===== src/rtl/uart_cipher_sequencer.sv =====
// uart_cipher_sequencer: hex command parser and encrypt sequencer between the UART FIFOs and the bfp engine.
// Define RESP_CRLF_EN to send a CR before every LF terminator.
module uart_cipher_sequencer #(
    parameter int HEX_CHARS      = 16,
    parameter int TIMEOUT_CYCLES = 4096,
    parameter int TO_BITS        = 13
) (
    input  logic        clk_100MHz,
    input  logic        reset,
    input  logic        rx_empty,
    input  logic [7:0]  rx_data,
    output logic        rx_pop,
    input  logic        tx_full,
    output logic        tx_push,
    output logic [7:0]  tx_data,
    output logic [63:0] key_out,
    output logic [63:0] pt_out,
    output logic        start_encrypt,
    input  logic        done_encrypt,
    input  logic [63:0] ct_in,
    output logic        key_valid,
    output logic        key_loaded,
    output logic        busy
);
    typedef enum logic [2:0] {IDLE, LOAD_KEY, LOAD_PT, START, WAIT_DONE, SEND_CT, SEND_EOL, SEND_ERR} state_t;
    state_t state_q, state_d;
    logic [4:0] cnt_q, cnt_d;
    logic [63:0] sh_q, sh_d, key_q, key_d, pt_q, pt_d, ct_q, ct_d;
    logic [7:0] err_q, err_d;
    logic [TO_BITS-1:0] to_q, to_d;
    logic start_q, start_d, key_valid_q, key_valid_d, key_loaded_q, key_loaded_d;
    logic is_dig, hex_ok, eol_last;
    logic [3:0] nib;
    logic [7:0] ct_ch, eol_ch;
    assign is_dig = rx_data inside {[8'h30:8'h39]};
    assign hex_ok = is_dig || rx_data inside {[8'h41:8'h46], [8'h61:8'h66]};
    assign nib = rx_data[3:0] + (is_dig ? 4'd0 : 4'd9);
    // ct_q shifts left on every accepted push, so the next nibble is always on top
    assign ct_ch = ct_q[63:60] > 4'd9 ? {4'h0, ct_q[63:60]} + 8'h37 : {4'h0, ct_q[63:60]} + 8'h30;
`ifdef RESP_CRLF_EN
    assign eol_ch = cnt_q[0] ? 8'h0A : 8'h0D;
    assign eol_last = cnt_q[0];
`else
    assign eol_ch = 8'h0A;
    assign eol_last = 1'b1;
`endif
    assign rx_pop = !reset && !rx_empty && state_q inside {IDLE, LOAD_KEY, LOAD_PT};
    assign tx_push = !reset && !tx_full && state_q inside {SEND_CT, SEND_EOL, SEND_ERR};
    assign tx_data = state_q == SEND_CT ? ct_ch : state_q == SEND_ERR ? err_q : state_q == SEND_EOL ? eol_ch : 8'h00;
    assign key_out = key_q;
    assign pt_out = pt_q;
    assign start_encrypt = start_q;
    assign key_valid = key_valid_q;
    assign key_loaded = key_loaded_q;
    assign busy = state_q != IDLE;
    always_comb begin
        state_d = state_q;
        cnt_d = cnt_q;
        sh_d = sh_q;
        key_d = key_q;
        pt_d = pt_q;
        ct_d = ct_q;
        err_d = err_q;
        to_d = to_q;
        start_d = start_q;
        key_valid_d = 1'b0;
        key_loaded_d = key_loaded_q;
        case (state_q)
            IDLE: if (rx_pop) begin
                if (rx_data == 8'h4B || rx_data == 8'h6B) begin
                    state_d = LOAD_KEY;
                    cnt_d = '0;
                end else if (rx_data == 8'h50 || rx_data == 8'h70) begin
                    state_d = key_loaded_q ? LOAD_PT : SEND_ERR;
                    err_d = 8'h21;
                    cnt_d = '0;
                end else if (!(rx_data inside {8'h20, 8'h0D, 8'h0A})) begin
                    state_d = SEND_ERR;
                    err_d = 8'h3F;
                end
            end
            LOAD_KEY, LOAD_PT: if (rx_pop) begin
                if (!hex_ok) begin
                    state_d = SEND_ERR;
                    err_d = 8'h3F;
                end else begin
                    sh_d = {sh_q[59:0], nib};
                    cnt_d = cnt_q + 5'd1;
                    if (cnt_q == 5'(HEX_CHARS - 1) && state_q == LOAD_KEY) begin
                        key_d = {sh_q[59:0], nib};
                        key_valid_d = 1'b1;
                        key_loaded_d = 1'b1;
                        state_d = IDLE;
                    end else if (cnt_q == 5'(HEX_CHARS - 1)) begin
                        pt_d = {sh_q[59:0], nib};
                        state_d = START;
                    end
                end
            end
            START: begin
                start_d = 1'b1;
                to_d = '0;
                state_d = WAIT_DONE;
            end
            WAIT_DONE: if (done_encrypt) begin
                ct_d = ct_in;
                start_d = 1'b0;
                cnt_d = '0;
                state_d = SEND_CT;
            end else if (to_q == TO_BITS'(TIMEOUT_CYCLES - 1)) begin
                start_d = 1'b0;
                err_d = 8'h54;
                state_d = SEND_ERR;
            end else begin
                to_d = to_q + 1'b1;
            end
            SEND_CT: if (tx_push) begin
                ct_d = {ct_q[59:0], 4'h0};
                cnt_d = cnt_q == 5'(HEX_CHARS - 1) ? 5'd0 : cnt_q + 5'd1;
                state_d = cnt_q == 5'(HEX_CHARS - 1) ? SEND_EOL : SEND_CT;
            end
            SEND_EOL: if (tx_push) begin
                cnt_d = cnt_q + 5'd1;
                state_d = eol_last ? IDLE : SEND_EOL;
            end
            SEND_ERR: if (tx_push) begin
                cnt_d = '0;
                state_d = SEND_EOL;
            end
            default: state_d = IDLE;
        endcase
    end
    always_ff @(posedge clk_100MHz) begin
        if (reset) begin
            state_q <= IDLE;
            cnt_q <= '0;
            sh_q <= '0;
            key_q <= '0;
            pt_q <= '0;
            ct_q <= '0;
            err_q <= '0;
            to_q <= '0;
            start_q <= 1'b0;
            key_valid_q <= 1'b0;
            key_loaded_q <= 1'b0;
        end else begin
            state_q <= state_d;
            cnt_q <= cnt_d;
            sh_q <= sh_d;
            key_q <= key_d;
            pt_q <= pt_d;
            ct_q <= ct_d;
            err_q <= err_d;
            to_q <= to_d;
            start_q <= start_d;
            key_valid_q <= key_valid_d;
            key_loaded_q <= key_loaded_d;
        end
    end
endmodule

===== config.mk =====
export PLATFORM = asap7
export DESIGN_NAME = uart_cipher_sequencer
export DESIGN_NICKNAME = d
export VERILOG_FILES = /design/src/rtl/uart_cipher_sequencer.sv
export SDC_FILE = /design/constraint.sdc
export NUM_CORES = 1
export LEC_CHECK = 0
export BUFFER_PORTS_ARGS = -buffer_cell BUFx2_ASAP7_75t_R
export CAP_MARGIN = 30
export CORE_AREA = 1 1 20.7 24.9
export CORNER = TC
export CTS_CLUSTER_SIZE = 8
export DETAILED_ROUTE_END_ITERATION = 8
export DIE_AREA = 0 0 21.7 25.9
export MAX_ROUTING_LAYER = M5
export SYNTH_ARGS = -nofsm -noshare
export SYNTH_HDL_FRONTEND = slang
export SYNTH_SLANG_ARGS = --single-unit

===== constraint.sdc =====
# times in ps, capacitances in fF
create_clock -name clk_100MHz -period 530 [get_ports clk_100MHz]
set_input_delay 159 -clock clk_100MHz [delete_from_list [all_inputs] [get_ports clk_100MHz]]
set_output_delay 159 -clock clk_100MHz [all_outputs]
set_load 2 [all_outputs]

* Word level (Yosys, flattened, before mapping)
Index checks and enable logic that the tools add are counted.
Word-level totals: output and inout port bits 142, word-level logic and storage cells 146, register bits 284, input port bits 77
Cells by class: eq/ne operators 33, multiplexer cells 51, bitwise gates (word level) 4, add/sub/neg operators 5, reduce and logical (&&, ||, !) cells 35, $lt $le $gt $ge 7
Operators with widths (count):
- $mux 64 | 2
- $pmux 64 s2 | 1
- $mux 8 | 10
- $mux 5 | 10
- $mux 3 | 14
- $eq 8x7->1 const B | 4
- $pmux 5 s6 | 1
- $mux 13 | 2
- $pmux 13 s2 | 1
- $ne 2x2->1 const B | 12
- $pmux 8 s3 | 1
- $pmux 3 s7 | 1
- $eq 8x4->1 const B | 2
- $ge 8x7->1 const B | 2
- $le 8x7->1 const B | 2
- $reduce_and 8->1 | 2
- $reduce_bool 3->1 | 5
- $add 4x6->7 const B | 2
- $add 13x1->13 const B | 1
- $eq 13x12->1 const B | 1
- $eq 3x3->1 const B | 4
- $reduce_and 3->1 | 3
- $reduce_and 9->1 | 1
- $eq 8x6->1 const B | 1
- other kinds (28) | 50

* Logic depth before layout (Yosys ltp)
Gate-level depths: netlist (run 1).
word-level depth 7, gate-level depth with buffers 9, gate-level depth less buffers 7

* Least setup slack after synthesis (run 1)
Ideal clock, no wire load.
path kind input -> register, start input port rx_data[3], end register sh_q[38], library setup time 20.1 ps, arrival 432.0 ps, path slack 77.9 ps, stages 9, cell sequence BUFx3 OA21x2 OR5x1 OAI21x1 AND3x1 BUFx3 BUFx3 BUFx2 OA211x2
On the way: cells in the longest elaborated chain, start to end 5, elaborated cells between the ends (all ways) 12, those cells by class order compare: 6; reduce/logical: 6
RTL lines:
- from (decl) | RTL line 11 | input logic [7:0] rx_data,
- $ge 8x7->1 or $le 8x7->1 (tied branches) | RTL line 36 | assign hex_ok = is_dig || rx_data inside {[8'h41:8'h46], [8'h61:8'h66]};
- $logic_and 1x1->1 | RTL line 36
- $reduce_bool 2->1 | RTL line 36
- $logic_or 1x1->1 * | RTL line 36
- $reduce_and 3->1 (no line) *
- to (signal assigned) | RTL line 137 | sh_q <= '0;
- to (signal assigned) | RTL line 149 | sh_q <= sh_d;
- to (decl) | RTL line 28 | logic [63:0] sh_q, sh_d, key_q, key_d, pt_q, pt_d, ct_q, ct_d;
Every way passes the cells marked *; elsewhere a longest branch is shown, timed or not. A chain may end at the register's enable or synchronous reset.

* Worst setup path after layout (run 1)
start register state_q[0], end output port tx_data[3]
On the way: cells in the longest elaborated chain, start to end 4, elaborated cells between the ends (all ways) 6, those cells by class eq/ne: 3; mux: 3
RTL lines:
- from (decl) | RTL line 26 | state_t state_q, state_d;
- from (signal assigned) | RTL line 147 | state_q <= state_d;
- $eq 3x3->1 | RTL line 49 | assign tx_data = state_q == SEND_CT ? ct_ch : state_q == SEND_ERR ? err_q : state_q == SEND_EOL ? eol_ch : 8'h ...
- $mux 4 | RTL line 49
- $mux 8 | RTL line 49
- $mux 8 * | RTL line 49
- to (decl) | RTL line 15 | output logic [7:0] tx_data,
Marked as above.

==> out/metrics.cfg, run 1 <==
[clock_tree]
postCtsSetupBuffers = 0
cts_buffers = 40
cts_buffer_depth = 3
clkLatencyLatePin_ps = 91
htreeDepth = 2
cts_resized = 0
clk_pin_slew_worst_paths_ps = 10
cts_tree = done
cts_hold_buf = 0
clock-root-buffer = BUFx8
cts_sinks = 280

[pwr]
max-vdd-ir-drop_mv = 2.976
p_clk_frac = 0.415
combPwrFrac = 0.174
powerDensity_mw_per_mm2 = 8680
report.power.total_mw = 1.843
power_switching_share = 0.2653
p_leak_nw = 211.7
p_switching_mw = 0.4890
p_int_mw = 1.354
seqPwrFrac = 0.411

[layout]
fin_nets = 1644
n_fill_cell = 2276
finalNonFillerCells = 1744
area_delta_synth_final_pct = 15.30
multi_input_area_um2 = 83.98
seq_area_um2 = 81.65
drive_above_1_share = 0.3807
final_area_um2 = 212.4
num_antenna_cells = 0

[logic_synthesis]
synth_comb_area_leader = compound AO/OA/AOI/OAI gates
ys_seq_area_frac = 0.4433
synth-simple-area-share = 0.1809
synth-compound-area-share = 0.2707
yosys.area_share.adder = 0
netlist_area_um2 = 184.2
syn_inst = 1397
synth-xor-area-share = 0.004354
synthFlopType = DFFHQNx1
syn_area_per_cell_um2 = 0.1318
synth-warning-count = 1
ys_types = 35
ys_ff_latch = 280
synth_nets = 1474
synthArstFlopShare = 0

[drt]
ant_nets = 0
vias = 12439
drt-total-wl_um = 3838
drt_pre_antenna_iters = 5
drt_iter0_drc = 448
drc_errors = 0
wl_per_cell_um = 2.201
routed_via_density = 7.132

[global_routing]
grt_pass1_wl_um = 6048
grt_pass1_vias = 11666
gr-total-overflow = 0
grtUsageTotal = 0.1048
grt_max_degree = 121

[sta]
finalCriticalPeriod_ps = 495.6
tightest_slew_ps = 283.3
rsz0062_at_grt = no
slew_viol_final = 0
fin_crit_sh = 0.9352
fmax_mhz = 2018
tns_ps = 0
hold_viol_final = 0
maxSlewHeadroom = 0.1147
fin_hold_ws_ps = 57.14
skew_ps = 8.492
setup_violations = 0

[die]
core_um2 = 467.0
die_x_um = 21.70
num_rows = 88
die_area_um2 = 562.0
io_pins = 219
initial_utilization = 0.3944
die_height_um = 25.90

[flow_run]
maxCapViolCount = 0

[place]
dp.cells = 1701
place_congestion = 0.5821
place_hpwl_um = 2640
placed_area_um2 = 199.7
port_buffers = 217

[critical_path]
critPathLaunchType = flip-flop
critical_path.endpoint_type = primary output
criticalPathCategory = reg2out
crit_fanout = 13
arrival_ps = 337
critPathRequiredTime_ps = 371

[hold_path]
hold_class = reg2reg

[outcome]
status = complete, no violations

==> sequential cells by signal, summed over array words and instances, names as in the netlist <==
| register | flops |
|---|---|
| pt_out | 64 |
| key_loaded | 1 |
| state_q | 3 |
| key_out | 64 |
| cnt_q | 5 |
| to_q | 13 |
| err_q | 4 |
| start_encrypt | 1 |
| sh_q | 60 |
| key_valid | 1 |
| ct_q | 64 |
==> area by class of cell <==
class                      count  area share
multi-input combinational    777      0.3954
clock buffer                  41     0.05849
sequential                   280      0.3845
tie                            1   0.0002060
inverter                     226     0.04675
tap                          176     0.02417
clock inverter                 2    0.001373
timing repair buffer         241     0.08911
==> cell usage after synthesis, types with 2 or more instances <==
master / instances / area share
AND2x2: 22 / 0.010
AND3x1: 16 / 0.0076
AND4x1: 8 / 0.0044
AND4x2: 2 / 0.0013
AO21x1: 29 / 0.014
AO221x1: 3 / 0.0024
AO32x1: 10 / 0.0063
AOI211x1: 66 / 0.063
AOI21x1: 7 / 0.0044
AOI22x1: 2 / 0.0016
BUFx2: 94 / 0.037
BUFx3: 17 / 0.0081
BUFx6f: 2 / 0.0016
DFFHQNx1: 280 / 0.44
INVx1: 226 / 0.054
NAND2x1: 256 / 0.12
NOR2x1: 18 / 0.0085
OA211x2: 247 / 0.16
OA21x2: 20 / 0.011
OAI21x1: 12 / 0.0076
OAI22x1: 2 / 0.0016
OR2x2: 10 / 0.0047
OR3x1: 16 / 0.0076
OR4x1: 15 / 0.0083
OR4x2: 2 / 0.0013
OR5x1: 3 / 0.0019
XNOR2x2: 4 / 0.0035
==> final timing paths <==
path / start / to / slack (ps) / cells past startpoint
hold reg to reg: ct_q[31] / ct_q[31] / 57 / 1
hold / removal: ct_q[31] / ct_q[31] / 57 / 1
setup reg to reg: state_q[1] / ct_q[54] / 96 / 5
setup / recovery: state_q[0] / tx_data[3] / 34 / 5
==> power by group through the flow <==
stage               registers, mW  logic, mW  clock network (mW)
floorplan                   0.762      0.286                   0
global placement            0.772      0.319                   0
detailed placement          0.772      0.320                   0
CTS                         0.758      0.321               0.775
global route                0.760      0.339               0.800
finish                      0.758      0.321               0.765
==> layout by cell type (no fill, tap or decap), drive strengths merged, types with 3 or more instances in the layout <==
cell type and count:
AND2 22, AND3 16, AND4 10, AO21 30, AO221 3, AO32 10
AOI21 7, AOI211 66, BUF 282, DFFHQN 280, INV 228, NAND2 256
NOR2 18, OA21 20, OA211 247, OAI21 12, OR2 10, OR3 16
OR4 17, OR5 4, XNOR2 4
==> per-stage QoR <==
step	util	worst slack (ps)
after floorplan	-	77.85
after global placement	0.4275	32.22
after detailed placement	0.4275	28.72
after CTS	0.4547	31.67
after global routing	0.4547	21.51
final	0.4547	34.36
==> per-layer routing <==
metal | wire length [µm] | global-route usage
M6 | 0 | -
M7 | 0 | -
M2 | 1624 | 0.1932
M4 | 257 | 0.02255
M5 | 151 | 0.02275
M3 | 1804 | 0.1555
==> critical path: stages (launching register included) <==
cell and delay (ps):
DFFHQNx1 87, INVx1 30, AND3x1 54, AND3x1 31
OR2x2 20, BUFx2 21
==> kinds of logic (layout without fill, tap and decap cells) <==
family	Yosys count	count (layout)
buf+inv	339	510
other cells	1	1
simple gates	371	371
xor+xnor	5	5
flops	280	280
compound gates	401	401
(Power assumes the default switching activity.)
==> run 2, diff against run 1 <==
--- a/config.mk
+++ b/config.mk
@@ -7,12 +7,14 @@
 export LEC_CHECK = 0
 export BUFFER_PORTS_ARGS = -buffer_cell BUFx2_ASAP7_75t_R
 export CAP_MARGIN = 30
-export CORE_AREA = 1 1 20.7 24.9
+export CORE_AREA = 1 1 17.4 20.9
 export CORNER = TC
 export CTS_CLUSTER_SIZE = 8
 export DETAILED_ROUTE_END_ITERATION = 8
-export DIE_AREA = 0 0 21.7 25.9
+export DIE_AREA = 0 0 18.4 21.9
 export MAX_ROUTING_LAYER = M5
+export PLACE_DENSITY = 0.82
+export SLEW_MARGIN = 0
 export SYNTH_ARGS = -nofsm -noshare
 export SYNTH_HDL_FRONTEND = slang
 export SYNTH_SLANG_ARGS = --single-unit
==> constraint.sdc (replaced) <==
# times in ps, capacitances in fF
create_clock -name clk_100MHz -period 530 [get_ports clk_100MHz]
set_input_delay 79.5 -clock clk_100MHz [delete_from_list [all_inputs] [get_ports clk_100MHz]]
set_output_delay 79.5 -clock clk_100MHz [all_outputs]
set_load 2 [all_outputs]
==> run 2 against run 1 <==
Largest cell class unchanged. Hold slack got worse by 39 ps. Global-route usage up 2.7 points. Sequential power shrank 0.5%. Via count rose by 0.59%. First-iteration DRC count rose by 5.1%. Final area is 3.4% lower. Routed wire length fell by 9.5%. Maximum frequency up 16%. Critical endpoint unchanged. Non-clock buffer count down 1.
==> out/metrics.cfg, run 2 (same netlist as run 1, synthesis figures left out) <==
[outcome]
status = complete, no violations

[critical_path]
reg2reg_depth = 6
crit_chain = INVx1 > AND3x1 > AND3x1 > OR2x2 > BUFx2
slowest_delay_ps = 88
critical_path.endpoint_type = primary output
critPathSlowestCell = DFFHQNx1
arrival_ps = 346
critPathLaunchType = flip-flop
criticalPathCategory = reg2out
critPathRequiredTime_ps = 451
crit_fanout = 13
path_common_cell = AND3x1

[drt]
dr_wl_m3_um = 1693
drt-total-wl_um = 3475
wl_per_cell_um = 2.029
m4_length_um = 289
m2Wirelength_um = 1339
drc_errors = 0
ant_nets = 0
vias = 12513
routed_via_density = 7.305
drt_iter0_drc = 471
drt_pre_antenna_iters = 6

[die]
num_rows = 73
io_pins = 219
die_area_um2 = 403.0
initial_utilization = 0.5711
core_um2 = 322.5
die_x_um = 18.40
die_height_um = 21.90

[clock_tree]
postCtsSetupBuffers = 0
clk_pin_slew_worst_paths_ps = 14
cts_buffers = 40
cts_buffer_depth = 3
htreeDepth = 2
cts_hold_buf = 0
cts_sinks = 280
cts_resized = 0
clock-root-buffer = BUFx4
cts_tree = done
clkLatencyLatePin_ps = 97

[pwr]
report.power.total_mw = 1.530
p_clk_frac = 0.298
p_leak_nw = 199.0
combPwrFrac = 0.209
p_int_mw = 1.101
max-vdd-ir-drop_mv = 3.612
p_switching_mw = 0.4281
seqPwrFrac = 0.493
powerDensity_mw_per_mm2 = 7457
power_switching_share = 0.2799

[layout]
fin_nets = 1643
n_fill_cell = 1653
layout_common_cells = DFFHQNx1, NAND2x1, OA211x2
seq_area_um2 = 81.65
area_delta_synth_final_pct = 11.37
final_area_um2 = 205.1
num_antenna_cells = 0
drive_above_1_share = 0.3803
fin_util = 0.6361
final_common_cell = DFFHQNx1
multi_input_area_um2 = 83.98

[sta]
slew_viol_final = 0
tightest_slew_ps = 251.8
finalCriticalPeriod_ps = 425.5
tns_ps = 0
skew_ps = 7.618
fin_hold_ws_ps = 18.55
fmax_mhz = 2350
rsz0062_at_grt = no
setup_violations = 0
maxSlewHeadroom = 0.2131
fin_crit_sh = 0.8028
hold_viol_final = 0

[place]
port_buffers = 217
placed_area_um2 = 198.2
place_hpwl_um = 2417
place_congestion = 0.6028

[hold_path]
min_path_cells = 3
hold_class = in2reg

[global_routing]
grtUsageTotal = 0.1319
grt_max_degree = 121
grt_pass1_vias = 11630
grt_pass1_wl_um = 5581
gr-total-overflow = 0

[flow_run]
maxCapViolCount = 0

## run 2: through the flow
| stage | std cells | setup slack [ps] |
|---|---|---|
| after floorplan | 1397 | 157.4 |
| after global placement | 1670 | 84.44 |
| after detailed placement | 1670 | 80.67 |
| after CTS | 1713 | 104.2 |
| after global routing | 1713 | 90.31 |
| final | 1713 | 104.5 |
## run 2: path summary, 6_finish.rpt
| path | start | end | slack (ps) |
|---|---|---|---|
| setup / recovery | state_q[0] | tx_data[3] | 105 |
| hold / removal | reset | pt_out[0] | 19 |
| setup reg to reg | state_q[1] | key_out[48] | 116 |
| hold reg to reg | to_q[3] | to_q[3] | 55 |
## run 2: layout make-up
type                       count  share of cell area
clock inverter                 2           0.0007108
tie                            1           0.0002132
inverter                     226             0.04840
sequential                   280              0.3980
multi-input combinational    777              0.4094
clock buffer                  41             0.03319
tap                          146             0.02075
timing repair buffer         240             0.08927
## run 2: critical path: cells and delay by family (launching register included)
family	cells	cell delay [ps]
flip-flops	1	88
AND/OR/NAND/NOR	3	105
buffers and inverters	2	54
## run 2: power groups by stage
stage	registers, mW	clock network (mW)	logic [mW]
CTS	0.754	0.460	0.319
detailed placement	0.772	0	0.318
finish	0.754	0.455	0.320
global placement	0.772	0	0.315
floorplan	0.762	0	0.286
global route	0.756	0.482	0.336
## run 2: metal layers
metal | part of all wire | GRT usage | up-vias
M1 | - | - | 5036
M2 | 0.39 | 0.2332 | 6641
M3 | 0.49 | 0.2023 | 674
M4 | 0.083 | 0.02708 | 162
M5 | 0.044 | 0.03280 | 0
M6 | 0 | - | 0
M7 | 0 | - | -
==> run 3, diff against run 2 <==
==> constraint.sdc (replaced) <==
# times in ps, capacitances in fF
create_clock -name clk_100MHz -period 410 [get_ports clk_100MHz]
set_input_delay 61.5 -clock clk_100MHz [delete_from_list [all_inputs] [get_ports clk_100MHz]]
set_output_delay 61.5 -clock clk_100MHz [all_outputs]
set_load 2 [all_outputs]
==> run 3 against run 2 <==
Routed wire length grew 0.95%. Register-to-register slack lost 60 ps. Sequential power grew 29%. Die area is the same. Cell count grew 0.76%. Combinational power grew 30%. First-iteration DRC count shrank 11%. Largest power group unchanged. Clock skew shrank 0.58 ps. Hold slack lost 12 ps. Non-clock buffer count grew 14.
==> out/metrics.cfg, run 3 (same netlist as run 1, synthesis figures left out) <==
[outcome]
status = complete, no violations

[sta]
fin_hold_ws_ps = 6.673
skew_ps = 7.043
finalCriticalPeriod_ps = 395.8
hold_viol_final = 0
rsz0062_at_grt = no
fmax_mhz = 2527
slew_viol_final = 0
tightest_slew_ps = 269.6
maxSlewHeadroom = 0.1574
setup_violations = 0
fin_crit_sh = 0.9653
tns_ps = 0

[critical_path]
critPathRequiredTime_ps = 349
slowest_delay_ps = 84
path_common_cell = AND3x1
criticalPathCategory = reg2out
critPathSlowestCell = DFFHQNx2
critical_path.endpoint_type = primary output
crit_chain = INVx1 > AND3x1 > AND3x1 > OR2x2 > BUFx2
critPathLaunchType = flip-flop
timing.rr.end = state_q[0]
reg2reg_depth = 6
r2r_start = to_q[1]
crit_fanout = 13
arrival_ps = 334
r2r_slack_ps = 56
crit_start = state_q[0]

[global_routing]
grt_pass1_wl_um = 5669
gr-total-overflow = 0
grt_max_degree = 123
grtUsageTotal = 0.1346
grt_pass1_vias = 11761

[drt]
drt_iter0_drc = 420
wl_per_cell_um = 2.032
drc_errors = 0
vias = 12571
drt_pre_antenna_iters = 4
drt-total-wl_um = 3508
routed_via_density = 7.283
ant_nets = 0

[layout]
num_antenna_cells = 0
n_fill_cell = 1653
seq_area_um2 = 81.68
layout_common_cells = DFFHQNx1, NAND2x1, OA211x2
fin_nets = 1657
area_delta_synth_final_pct = 12.44
multi_input_area_um2 = 83.98
drive_above_1_share = 0.3867
final_common_cell = DFFHQNx1

[clock_tree]
clkLatencyLatePin_ps = 96
clock-root-buffer = BUFx4
htreeDepth = 2
cts_sinks = 280
clk_pin_slew_worst_paths_ps = 14
cts_tree = done
cts_buffer_depth = 3
cts_buffers = 40
cts_hold_buf = 0

[die]
num_rows = 73
core_um2 = 322.5
die_x_um = 18.40
die_area_um2 = 403.0
die_height_um = 21.90
io_pins = 219
initial_utilization = 0.5711

[hold_path]
whs_endpoint = pt_out[0]
hold_class = in2reg
hp-start = reset
min_path_cells = 3

[pwr]
powerDensity_mw_per_mm2 = 9625
max-vdd-ir-drop_mv = 4.201
p_leak_nw = 204.1

[place]
port_buffers = 217
place_congestion = 0.6164
place_hpwl_um = 2476

[flow_run]
maxCapViolCount = 0

run 3: repair_timing:
item                                    CTS  global route
endpoints found under the setup margin    0             4
hold endpoints to repair                  0             0
gates resized for setup                   0             2
setup buffers                             0             0
run 3: worst max-delay path by stage:
stage                       endpoint  slack (ps)  cells after the start
after floorplan             sh_q[38]          55                      9
after global placement    key_out[8]          29                      9
after detailed placement  pt_out[16]          24                      9
after CTS                 tx_data[3]           4                      5
after global routing      tx_data[3]           1                      5
final                     tx_data[3]          14                      5
run 3: layout make-up:
| cell class | instances | share of cell area |
|---|---|---|
| timing repair buffer | 254 | 0.09687 |
| clock inverter | 1 | 0.0003520 |
| sequential | 280 | 0.3944 |
| tap | 146 | 0.02056 |
| inverter | 226 | 0.04794 |
| tie | 1 | 0.0002112 |
| multi-input combinational | 777 | 0.4055 |
| clock buffer | 41 | 0.03415 |
run 3: layer usage:
metal	wire length, µm	vias up	part of all wire	GRT usage
M3	1739	632	0.50	0.2103
M4	285	159	0.081	0.02919
M7	0	-	0	-
M5	140	0	0.040	0.02894
M2	1343	6717	0.38	0.2358
M1	-	5063	-	-
M6	0	0	0	-
run 3: report_power, final:
group,switching [mW],internal [mW],leakage [nW]
registers,0.0480,0.926,61.6
clock network,0.269,0.334,9.75
logic,0.236,0.181,133
total,0.553,1.44,204
run 3: metrics by stage:
| step | util | worst slack (ps) | total power [mW] | std cells | instance area, µm² |
|---|---|---|---|---|---|
| 2_1_floorplan | - | 55.35 | 1.356 | 1397 | 184.2 |
| 3_3_place_gp | 0.6199 | 28.75 | 1.405 | 1684 | 199.9 |
| 3_5_place_dp | 0.6199 | 23.88 | 1.410 | 1684 | 199.9 |
| 4_1_cts | 0.6421 | 4.020 | 1.995 | 1726 | 207.1 |
| 5_1_grt | 0.6422 | 1.134 | 2.050 | 1726 | 207.1 |
| 6_report | 0.6422 | 14.21 | 1.993 | 1726 | 207.1 |
run 3: worst max-delay path: cells and delay by family, from the launching register on:
family        cells  cell delay [ps]
flops             1               84
buf+inv           2               49
simple gates      3              104
